`src/rtl/combo_pkg.sv`:
```
// rtl/combo_pkg.sv - shared state encoding and default parameters for combo_entry
package combo_pkg;

    typedef enum logic [1:0] {
        IDLE    = 2'd0,
        PRESSED = 2'd1,
        FULL    = 2'd2
    } combo_state_t;

    localparam int unsigned DIGIT_W_DEF        = 4;
    localparam int unsigned NUM_DIGITS_DEF     = 4;
    localparam int unsigned DB_CYCLES_DEF      = 65536;
    localparam int unsigned TIMEOUT_CYCLES_DEF = 2**26;

endpackage

```
`src/rtl/btn_debounce.sv`:
```
// rtl/btn_debounce.sv - 2-flop synchronizer plus saturating stability-counter debouncer
module btn_debounce
    import combo_pkg::*;
#(
    parameter int unsigned DB_CYCLES = DB_CYCLES_DEF
) (
    input  logic clk,
    input  logic clr,
    input  logic btn,
    output logic press_pulse,
    output logic release_pulse
);

    localparam int CNT_W = $clog2(DB_CYCLES + 1);
    localparam logic [CNT_W-1:0] CNT_LAST = CNT_W'(DB_CYCLES - 1);

    logic             sync1;
    logic             sync2;
    logic             level;
    logic [CNT_W-1:0] cnt;
    logic             settle;

    assign settle        = (sync2 != level) && (cnt == CNT_LAST);
    assign press_pulse   = settle && sync2;
    assign release_pulse = settle && !sync2;

    // Accepted level comes out of reset as "pressed" so a button held through
    // clr must first debounce a release before any press can be accepted.
    always_ff @(posedge clk) begin
        if (clr) begin
            sync1 <= 1'b0;
            sync2 <= 1'b0;
            level <= 1'b1;
            cnt   <= '0;
        end else begin
            sync1 <= btn;
            sync2 <= sync1;
            if (sync2 == level) begin
                cnt <= '0;
            end else if (settle) begin
                level <= sync2;
                cnt   <= '0;
            end else if (cnt != '1) begin
                cnt <= cnt + 1'b1;
            end
        end
    end

endmodule

```
`src/rtl/combo_entry.sv`:
```
// rtl/combo_entry.sv - digit-entry FSM with one-hot write strobes; COMBO_ENTRY_TIMEOUT_EN adds idle abort
module combo_entry
    import combo_pkg::*;
#(
    parameter int unsigned DIGIT_W        = DIGIT_W_DEF,
    parameter int unsigned NUM_DIGITS     = NUM_DIGITS_DEF,
    parameter int unsigned DB_CYCLES      = DB_CYCLES_DEF,
    parameter int unsigned TIMEOUT_CYCLES = TIMEOUT_CYCLES_DEF
) (
    input  logic                               clk,
    input  logic                               clr,
    input  logic                               btn_enter,
    input  logic [DIGIT_W-1:0]                 sw,
    output logic [NUM_DIGITS-1:0]              wr_en,
    output logic [DIGIT_W-1:0]                 wr_data,
    output logic [$clog2(NUM_DIGITS+1)-1:0]    digit_idx,
    output logic                               code_done,
    output logic                               timeout
);

    localparam int IDX_W = $clog2(NUM_DIGITS + 1);
    localparam logic [IDX_W-1:0] IDX_FULL = IDX_W'(NUM_DIGITS);

    if (DB_CYCLES == 0 || TIMEOUT_CYCLES == 0) begin : g_bad_param
        $error("combo_entry: DB_CYCLES and TIMEOUT_CYCLES must be nonzero");
    end

    combo_state_t     state;
    combo_state_t     state_nxt;
    logic [IDX_W-1:0] idx_nxt;
    logic             press_pulse;
    logic             release_pulse;
    logic             idle_abort;

    btn_debounce #(
        .DB_CYCLES(DB_CYCLES)
    ) u_debounce (
        .clk          (clk),
        .clr          (clr),
        .btn          (btn_enter),
        .press_pulse  (press_pulse),
        .release_pulse(release_pulse)
    );

`ifdef COMBO_ENTRY_TIMEOUT_EN
    localparam int TO_W = $clog2(TIMEOUT_CYCLES + 1);
    localparam logic [TO_W-1:0] TO_LAST = TO_W'(TIMEOUT_CYCLES - 1);

    logic [TO_W-1:0] idle_cnt;
    logic            idle_run;

    assign idle_run   = (state == IDLE) && (digit_idx != '0) && (digit_idx < IDX_FULL);
    assign idle_abort = idle_run && (idle_cnt == TO_LAST);

    always_ff @(posedge clk) begin
        if (clr || !idle_run || idle_abort || press_pulse) begin
            idle_cnt <= '0;
        end else begin
            idle_cnt <= idle_cnt + 1'b1;
        end
    end
`else
    assign idle_abort = 1'b0;
`endif

    assign timeout   = idle_abort && !clr;
    assign code_done = (state == FULL);

    // Abort wins over a press landing in the same cycle; clr suppresses any strobe.
    always_comb begin
        state_nxt = state;
        idx_nxt   = digit_idx;
        wr_en     = '0;
        wr_data   = '0;
        case (state)
            IDLE: begin
                if (idle_abort) begin
                    idx_nxt = '0;
                end else if (press_pulse && (digit_idx < IDX_FULL)) begin
                    wr_en     = NUM_DIGITS'(1) << digit_idx;
                    wr_data   = sw;
                    idx_nxt   = digit_idx + 1'b1;
                    state_nxt = PRESSED;
                end
            end
            PRESSED: begin
                if (release_pulse) begin
                    state_nxt = (digit_idx == IDX_FULL) ? FULL : IDLE;
                end
            end
            FULL: begin
                state_nxt = FULL;
            end
            default: begin
                state_nxt = IDLE;
            end
        endcase
        if (clr) begin
            wr_en   = '0;
            wr_data = '0;
        end
    end

    always_ff @(posedge clk) begin
        if (clr) begin
            state     <= IDLE;
            digit_idx <= '0;
        end else begin
            state     <= state_nxt;
            digit_idx <= idx_nxt;
        end
    end

endmodule

```
`config.mk`:
```
export PLATFORM = asap7
export DESIGN_NAME = combo_entry
export DESIGN_NICKNAME = d
export VERILOG_FILES = /design/src/rtl/combo_pkg.sv /design/src/rtl/btn_debounce.sv /design/src/rtl/combo_entry.sv
export SDC_FILE = /design/constraint.sdc
export NUM_CORES = 1
export LEC_CHECK = 0
export ABC_AREA = 1
export BUFFER_PORTS_ARGS = -buffer_cell BUFx4_ASAP7_75t_R
export CAP_MARGIN = 10
export CORE_MARGIN = 1
export CORE_UTILIZATION = 60
export CORNER = TC
export DETAILED_ROUTE_END_ITERATION = 10
export GPL_TIMING_DRIVEN = 0
export HOLD_SLACK_MARGIN = 2.0
export PLACE_DENSITY = 0.95
export SLEW_MARGIN = 20
export SYNTH_ARGS = -nofsm -noshare
export SYNTH_HDL_FRONTEND = slang
export SYNTH_SLANG_ARGS = --single-unit
```
`constraint.sdc`:
```
# times in ps, capacitances in fF
create_clock -name clk -period 438 [get_ports clk]
set_clock_uncertainty 5 [all_clocks]
set_input_delay 21.9 -clock clk [delete_from_list [all_inputs] [get_ports clk]]
set_output_delay 21.9 -clock clk [all_outputs]
set_load 10 [all_outputs]
```
Word level (Yosys, flattened, before mapping)

Index checks and enable logic that the tools add are counted.

Bits in registers: 25
Latch bits: 0
Memory bits (writable): 0
ROM bits: 0
Output and inout port bits: 13
Word-level logic and storage cells: 40
Memories kept: 0

$add $sub $neg: 2
Multiply operators: 0
Div/mod/pow operators: 0
Order comparisons: 1
Eq/ne operators: 9
Shift-type cells: 1
Muxes and demuxes: 10
Bitwise gates (word level): 1
Reduce and logical (&&, ||, !) cells: 10

Operator list:

| cell                    | number |
|---|---|
| $mux W4                 | 6 |
| $add A17 B1 Y17 const B | 1 |
| $eq A17 B16 Y1 const B  | 1 |
| $ne A17 B17 Y1 const B  | 1 |
| $mux W2                 | 3 |
| $pmux W2 S3             | 1 |
| $reduce_and A2 Y1       | 3 |
| $logic_and A1 B1 Y1     | 4 |
| $ne A2 B2 Y1 const B    | 2 |
| $shl A1 B3 Y4 const A   | 1 |
| $add A3 B1 Y3 const B   | 1 |
| $eq A3 B3 Y1 const B    | 1 |
| $lt A3 B3 Y1 const B    | 1 |
| $reduce_or A3 Y1        | 1 |
| $eq A2 B1 Y1 const B    | 1 |
| $eq A2 B2 Y1 const B    | 1 |
| $logic_not A2 Y1        | 1 |
| $eq A1 B1 Y1            | 1 |
| $logic_not A1 Y1        | 1 |
| $ne A1 B1 Y1            | 1 |
| $not A1 Y1              | 1 |

Longest topological paths before layout

Gate-level depths: netlist (run 1).

Word-level depth: 7
Gate-level depth with buffers: 9
Gate-level depth less buffers: 8

Modules after synthesis

From an unflattened synthesis (run 1), not the netlist that was laid out.

Cell total of the unflattened synthesis: 162
Area, all modules: 21.826 um2

Modules (own cells, without submodules):

| module       | times used | cells an instance | area an instance (um2) | seq. area each (um2) |
|---|---|---|---|---|
| btn_debounce | 1          | 111               | 16.067                 | 5.832 |
| combo_entry  | 1          | 51                | 5.759                  | 1.458 |

Worst setup path before layout (run 1)

OpenSTA, ideal clock, no wires.

Kind: reg2out
Start: reg u_debounce.cnt[0]
End: out wr_en[3]
Arrival time: 286.9 ps
Data required time: 411.1 ps
Slack: 124.2 ps
Cell stages (with the launch flop): 8
Cell sequence: DFFHQNx1 > NOR2x2 > NAND2x2 > NOR2x2 > NAND2x2 > NOR3x1 > NAND3x1 > NOR2x1

Cells in the longest elaborated chain, start to end: 7

Ends and longest elaborated chain:

| what                     | line               | text |
|---|---|---|
| start: declaration       | btn_debounce.sv:20 | `logic [CNT_W-1:0] cnt;` |
| start signal: assignment | btn_debounce.sv:44 | `cnt <= cnt + 1'b1;` |
| $eq A17 B16 Y1           | btn_debounce.sv:23 | `assign settle = (sync2 != level) && (cnt == CNT_LAST);` |
| $logic_and A1 B1 Y1      | btn_debounce.sv:23 |  |
| $logic_and A1 B1 Y1      | btn_debounce.sv:24 | `assign press_pulse = settle && sync2;` |
| $logic_and A1 B1 Y1      | combo_entry.sv:79  | `end else if (press_pulse && (digit_idx < IDX_FULL)) begin` |
| $mux W4                  | combo_entry.sv:79  |  |
| $mux W4                  | combo_entry.sv:75  | `case (state)` |
| $mux W4                  | combo_entry.sv:98  | `if (clr) begin` |
| end: declaration         | combo_entry.sv:14  | `output logic [NUM_DIGITS-1:0] wr_en,` |

No other way between the ends.

Worst setup path after layout (run 1)

Same ends and word-level chain as after synthesis.

==> results of run 1 <==
kinds of logic after synthesis:
group | count (synthesis)
DFF | 25
buffers and inverters | 23
AOI/OAI and AO/OA | 26
xor gates and xnor gates | 16
and+or+nand+nor | 62
other | 1
metal layers:
metal  global-route usage [%]  routed length [um]  vias up
M2                       13.1                 106      702
M1                          -                   -      534
M3                       17.0                 186       50
M4                       2.22                  21       14
M6                          0                   0        0
M7                          0                   0        -
M5                       2.59                  12        0
worst reg2reg max path: stages, from the launching register on:
cell	delay, ps
DFFHQNx1	78
NOR2x2	25
NAND2x2	28
NOR2x2	27
NAND2x2	30
NOR2x2	23
OR3x1	35
BUFx6f	25
BUFx12f	24
AOI21x1	17
flip-flops by register name, summed over array words and instances, names as in the netlist:
name              flops
state                 2
u_debounce.cnt       17
u_debounce.sync2      1
digit_idx             3
u_debounce.level      1
u_debounce.sync1      1
worst min path at each step:
stage / startpoint / to / slack, ps / cells after the start
2_1_floorplan: btn_enter / u_debounce.sync1$_SDFF_PP0_ / 24 / 1
3_3_place_gp: clr / digit_idx[1]$_SDFFE_PP0P_ / 42 / 2
4_1_cts: clr / digit_idx[0]$_SDFFE_PP0P_ / 3 / 4
6_report: clr / digit_idx[0]$_SDFFE_PP0P_ / 3 / 4
3_5_place_dp: clr / digit_idx[2]$_SDFFE_PP0P_ / 45 / 2
5_1_grt: clr / digit_idx[0]$_SDFFE_PP0P_ / 3 / 4
layout by cell type (no fill, tap or decap):
cell type  count
OR2x4          1
TIELOx1        1
NOR3x1         2
BUFx24         1
BUFx3          2
NOR2x2         3
BUFx2         10
AND4x1         1
NAND2x1        9
NAND2x2        2
AOI21x1       20
BUFx12f        1
XNOR2x2        7
BUFx4         17
NAND3x1        4
BUFx6f         1
AND3x1         8
DFFHQNx1      25
AND2x2         5
AO21x1         4
XOR2x2         9
OAI21x1        2
AND5x1         1
NOR2x1        20
OR3x1          6
INVx1         16
power by group through the flow:
stage | clock, mW | sequential (mW) | combinational, mW
floorplan | 0 | 0.0720 | 0.00736
global placement | 0 | 0.0721 | 0.00888
detailed placement | 0 | 0.0721 | 0.00912
CTS | 0.0516 | 0.0690 | 0.00976
global route | 0.0542 | 0.0691 | 0.0101
finish | 0.0516 | 0.0690 | 0.00981
through the flow:
step / instance area, um2 / hold slack [ps] / worst slack, ps
CTS: 24.5 / 2.98 / 39.5
floorplan: 20.5 / 24.0 / 124
finish: 24.5 / 3.29 / 38.2
global route: 24.5 / 2.85 / 21.7
detailed placement: 23.5 / 45.0 / 104
global placement: 23.5 / 42.4 / 111
area by class of cell:
| type | count | share of cell area (%) |
|---|---|---|
| clock buffer | 4 | 2.68 |
| inverter | 16 | 2.86 |
| buffer | 7 | 3.28 |
| sequential | 25 | 29.8 |
| multi-input combinational | 104 | 47.9 |
| tap | 42 | 5.01 |
| tie | 1 | 0.179 |
| timing repair buffer | 21 | 8.29 |
==> flow_summary.toml, run 1 <==
[status]
status = "finished, final reports clean"

[critical_path]
max_stage_delay_ps = 78
crit_type = "reg2out"
cp_slowest_cell = "DFFHQNx1"
path_buf_inv = 1
crit_family = "simple AND/OR/NAND/NOR gates"
crit_chain = "NOR2x2 > NAND2x2 > NOR2x2 > NAND2x2 > NOR3x1 > NAND3x1 > NOR2x1 > BUFx4"
cp-end-kind = "output port"
startpoint_type = "flip-flop"
r2r_start = "u_debounce.cnt[0]$_SDFFE_PP0P_"
worst-path-stages = 8
cp-startpoint = "u_debounce.cnt[0]$_SDFFE_PP0P_"
crit_fanout = 9
required_ps = 411
crit_arrival_ps = 373
cp-endpoint = "wr_en[3]"
r2r_slack_ps = 113
r2r_cells = 9
r2r_end = "u_debounce.cnt[2]$_SDFFE_PP0P_"

[clock_network]
cts_resized = 0
hold_buffers = 4
cts_root_buffer = "BUFx2"
h-tree-depth = 1
cts_setup_buffers = 0
cts_made_buffers = 3
cts_tree = "done"
clock_path_buffers = 2
clock_latency_ps = 52
tritoncts_num_sinks = 25
clk_pin_slew_ps = 47

[yosys]
synth_common_cells = "DFFHQNx1, AOI21x1, NOR2x1, INVx1"
yosys.cell_count.top_type = "DFFHQNx1"
synth_nets = 160
netlist_instances = 153
synth_compound_area_share_pct = 14.2
netlist.area_leader.share_pct = 35.5
synthSimpleGateAreaFrac_pct = 30.3
synth_comb_area_leader = "simple AND/OR/NAND/NOR gates"
syn_area_per_cell_um2 = 0.134
synth_xor_area_share_pct = 12.5
synthAdderAreaFrac_pct = 0
synthTopCellsByArea = "DFFHQNx1, AOI21x1, NOR2x1, XOR2x2, XNOR2x2"
yosysTopAreaCell = "DFFHQNx1"
yosysSeqAreaShare_pct = 35.5
synthArstFlopShare_pct = 0
synth_top_flop_cell = "DFFHQNx1"
synth_cell_types = 24
yosys_warnings = 1
ys_seq_elements = 25
synth_area_um2 = 20.5

[final_layout]
fin_nets = 186
final_util_pct = 74.6
seq_area_um2 = 7.29
fill_cells = 129
multi_input_area_um2 = 11.7
final_cells = 220
antenna_cells = 0
area_growth_syn_to_layout_pct = 19.0
drive_gt1_share_pct = 33.1

[die]
io_pins = 20
rows = 21
die_w_um = 7.85
dieArea_um2 = 61.6
start_util_pct = 62.7
die_height_um = 7.85
core_um2 = 32.8

[detailed_routing]
drtIter0Drc = 24
remaining_drc_errors = 0
drtPass1Iterations = 2
routed_wl_um = 326
wl_per_cell_um = 1.48
via_per_inst = 5.91
ant_nets = 0
vias = 1300

[timing]
slew_viol_final = 0
finalSetupViolations = 0
min_period_over_period_pct = 91.3
max_freq_mhz = 2500
timing.setup.tns_ps = 0
rsz0062_at_grt = "false"
finalHoldViolCount = 0
min_period_ps = 400
worst_pin_slew_ps = 81.5
max-slew-margin-rel_pct = 74.5

[power_and_ir_drop]
combPwrFrac_pct = 7.5
p_sw_mw = 0.0279
power_density_nw_per_um2 = 5330
finalPower_mw = 0.130
leakage_nw = 23.3
internal-power_mw = 0.102
p_seq_share_pct = 52.9
swShare_pct = 21.4
peakVddDrop_mv = 4.33
clkPwrFrac_pct = 39.6

[grt]
grt_use_total_pct = 7.21
grt_pass1_vias = 1367
grt_overflow = 0
grt_max_degree = 16
grt_pass1_wl_um = 557

[run]
drv_cap = 0

[placement]
dpl.hpwl_um = 263
gp_congestion = 0.519
dpl.cell_count = 212
place.port_buffers = 17

[hold_path]
hp-class = "in2reg"
No activity file was read; power rests on OpenSTA's default activity.
==> run 2, diff against run 1 <==
Settings changed: RECOVER_POWER from default to 100.
==> flow_summary.toml, run 2 (synthesis results as in run 1) <==
[status]
status = "finished, final reports clean"

[hold_path]
worstHoldStart = "clr"
whs_path_depth = 4
hp-class = "in2reg"
hold_end = "digit_idx[0]$_SDFFE_PP0P_"

[detailed_routing]
ant_nets = 0
routed_wl_um = 329
wl_per_cell_um = 1.50
drtIter0Drc = 36
vias = 1309
remaining_drc_errors = 0
drtPass1Iterations = 2
via_per_inst = 5.95

[clock_network]
cts_resized = 0
tritoncts_num_sinks = 25
h-tree-depth = 1
cts_tree = "done"
cts_root_buffer = "BUFx2"
cts_setup_buffers = 0
cts_made_buffers = 3
clk_pin_slew_ps = 47
clock_path_buffers = 2
clock_latency_ps = 52

[timing]
timing.setup.tns_ps = 0
rsz0062_at_grt = "false"
min_period_over_period_pct = 90.4
finalSetupViolations = 0
max_freq_mhz = 2520
max-slew-margin-rel_pct = 74.4
min_period_ps = 396
finalHoldViolCount = 0
slew_viol_final = 0
worst_pin_slew_ps = 81.8

[critical_path]
crit_type = "reg2out"
crit_family = "simple AND/OR/NAND/NOR gates"
crit_chain = "NOR2x2 > NAND2x2 > NOR2x2 > NAND2x2 > NOR3x1 > NAND3x1 > NOR2x1 > BUFx2"
path_buf_inv = 1
cp-end-kind = "output port"
required_ps = 411
r2r_slack_ps = 64
cp_slowest_cell = "DFFHQNx1"
startpoint_type = "flip-flop"
r2r_cells = 9
crit_fanout = 9
max_stage_delay_ps = 78
r2r_end = "u_debounce.cnt[2]$_SDFFE_PP0P_"
crit_arrival_ps = 369
r2r_start = "u_debounce.cnt[0]$_SDFFE_PP0P_"

[placement]
gp_congestion = 0.519
dpl.cell_count = 212
place.port_buffers = 17
dpl.hpwl_um = 263

[final_layout]
final_cells = 220
final_cell_mix = "DFFHQNx1, BUFx2, NOR2x1"
reg.largest.list = "u_debounce.cnt x17, digit_idx x3, state x2"
drive_gt1_share_pct = 32.6
area_growth_syn_to_layout_pct = 15.8
top_register = "u_debounce.cnt"
fin_nets = 186
fill_cells = 139
antenna_cells = 0
mostFrequentLayoutCell = "DFFHQNx1"
largest_reg_flops = 17

[die]
dieArea_um2 = 61.6
io_pins = 20
die_height_um = 7.85
core_um2 = 32.8
start_util_pct = 62.7
rows = 21
die_w_um = 7.85

[power_and_ir_drop]
leakage_nw = 21.6
peakVddDrop_mv = 4.32
power_density_nw_per_um2 = 5450

[grt]
grt_use_total_pct = 7.21
grt_overflow = 0
grt_pass1_wl_um = 557
grt_pass1_vias = 1367
grt_max_degree = 16

[run]
drv_cap = 0
-- run 2: changes by cell type in the layout (fill, tap and decap cells not counted) --
cell and delta:
BUFx2 +14, BUFx4 -12, BUFx12f -1, BUFx6f -1, NOR2x1 +1, NOR2x2 -1
-- run 2: per-stage QoR --
| stage | hold slack (ps) | setup WS [ps] | total power [mW] | util, % | cell area, um2 |
|---|---|---|---|---|---|
| floorplan | 24.0 | 124 | 0.0794 | - | 20.5 |
| global placement | 42.4 | 111 | 0.0809 | 71.7 | 23.5 |
| detailed placement | 45.0 | 104 | 0.0813 | 71.7 | 23.5 |
| CTS | 2.98 | 39.5 | 0.130 | 74.6 | 24.5 |
| global route | 2.85 | 26.0 | 0.132 | 72.6 | 23.8 |
| finish | 2.45 | 41.9 | 0.130 | 72.6 | 23.8 |
-- run 2: routing by layer --
layer,global-route usage [%],wire length [um],vias to the layer above
M7,0,0,-
M6,0,0,0
M5,2.59,11,0
M4,2.22,20,16
M3,17.0,187,57
M2,13.1,109,702
M1,-,-,534
-- run 2: what timing repair did --
item / CTS / global route
endpoints found under the setup margin: 0 / 0
hold buffers: 4 / 0
hold endpoints to repair: 6 / 0
-- run 2: worst register-to-register path, stage delays in order (launching register included) --
cell,delay (ps)
DFFHQNx1,78
NOR2x2,25
NAND2x2,28
NOR2x2,27
NAND2x2,28
NOR2x1,29
OR3x1,34
BUFx2,34
BUFx2,51
AOI21x1,25
-- run 2: layout make-up --
class	instances	area, um2	share of cell area (%)
Multi-Input combinational cell	104	11.6	49.0
Sequential cell	25	7.29	30.7
Timing Repair Buffer	21	1.68	7.05
Tap cell	42	1.22	5.15
Inverter	16	0.700	2.94
Clock buffer	4	0.656	2.76
Buffer	7	0.539	2.27
Tie cell	1	0.0437	0.184
-- run 2: power by group --
group	internal, mW	switching, mW	total (mW)
sequential	0.0679	0.00111	0.0690
clock	0.0297	0.0220	0.0517
combinational	0.00399	0.00480	0.00880
-- run 2: worst max-delay path by stage --
| stage | startpoint | end | depth (start not counted) |
|---|---|---|---|
| floorplan | u_debounce.cnt[0]$_SDFFE_PP0P_ | wr_en[3] | 7 |
| global placement | u_debounce.cnt[0]$_SDFFE_PP0P_ | wr_en[0] | 8 |
| detailed placement | u_debounce.cnt[0]$_SDFFE_PP0P_ | wr_en[0] | 8 |
| CTS | u_debounce.cnt[0]$_SDFFE_PP0P_ | wr_en[0] | 8 |
| global route | u_debounce.cnt[0]$_SDFFE_PP0P_ | wr_en[0] | 8 |
| finish | u_debounce.cnt[0]$_SDFFE_PP0P_ | wr_en[3] | 8 |
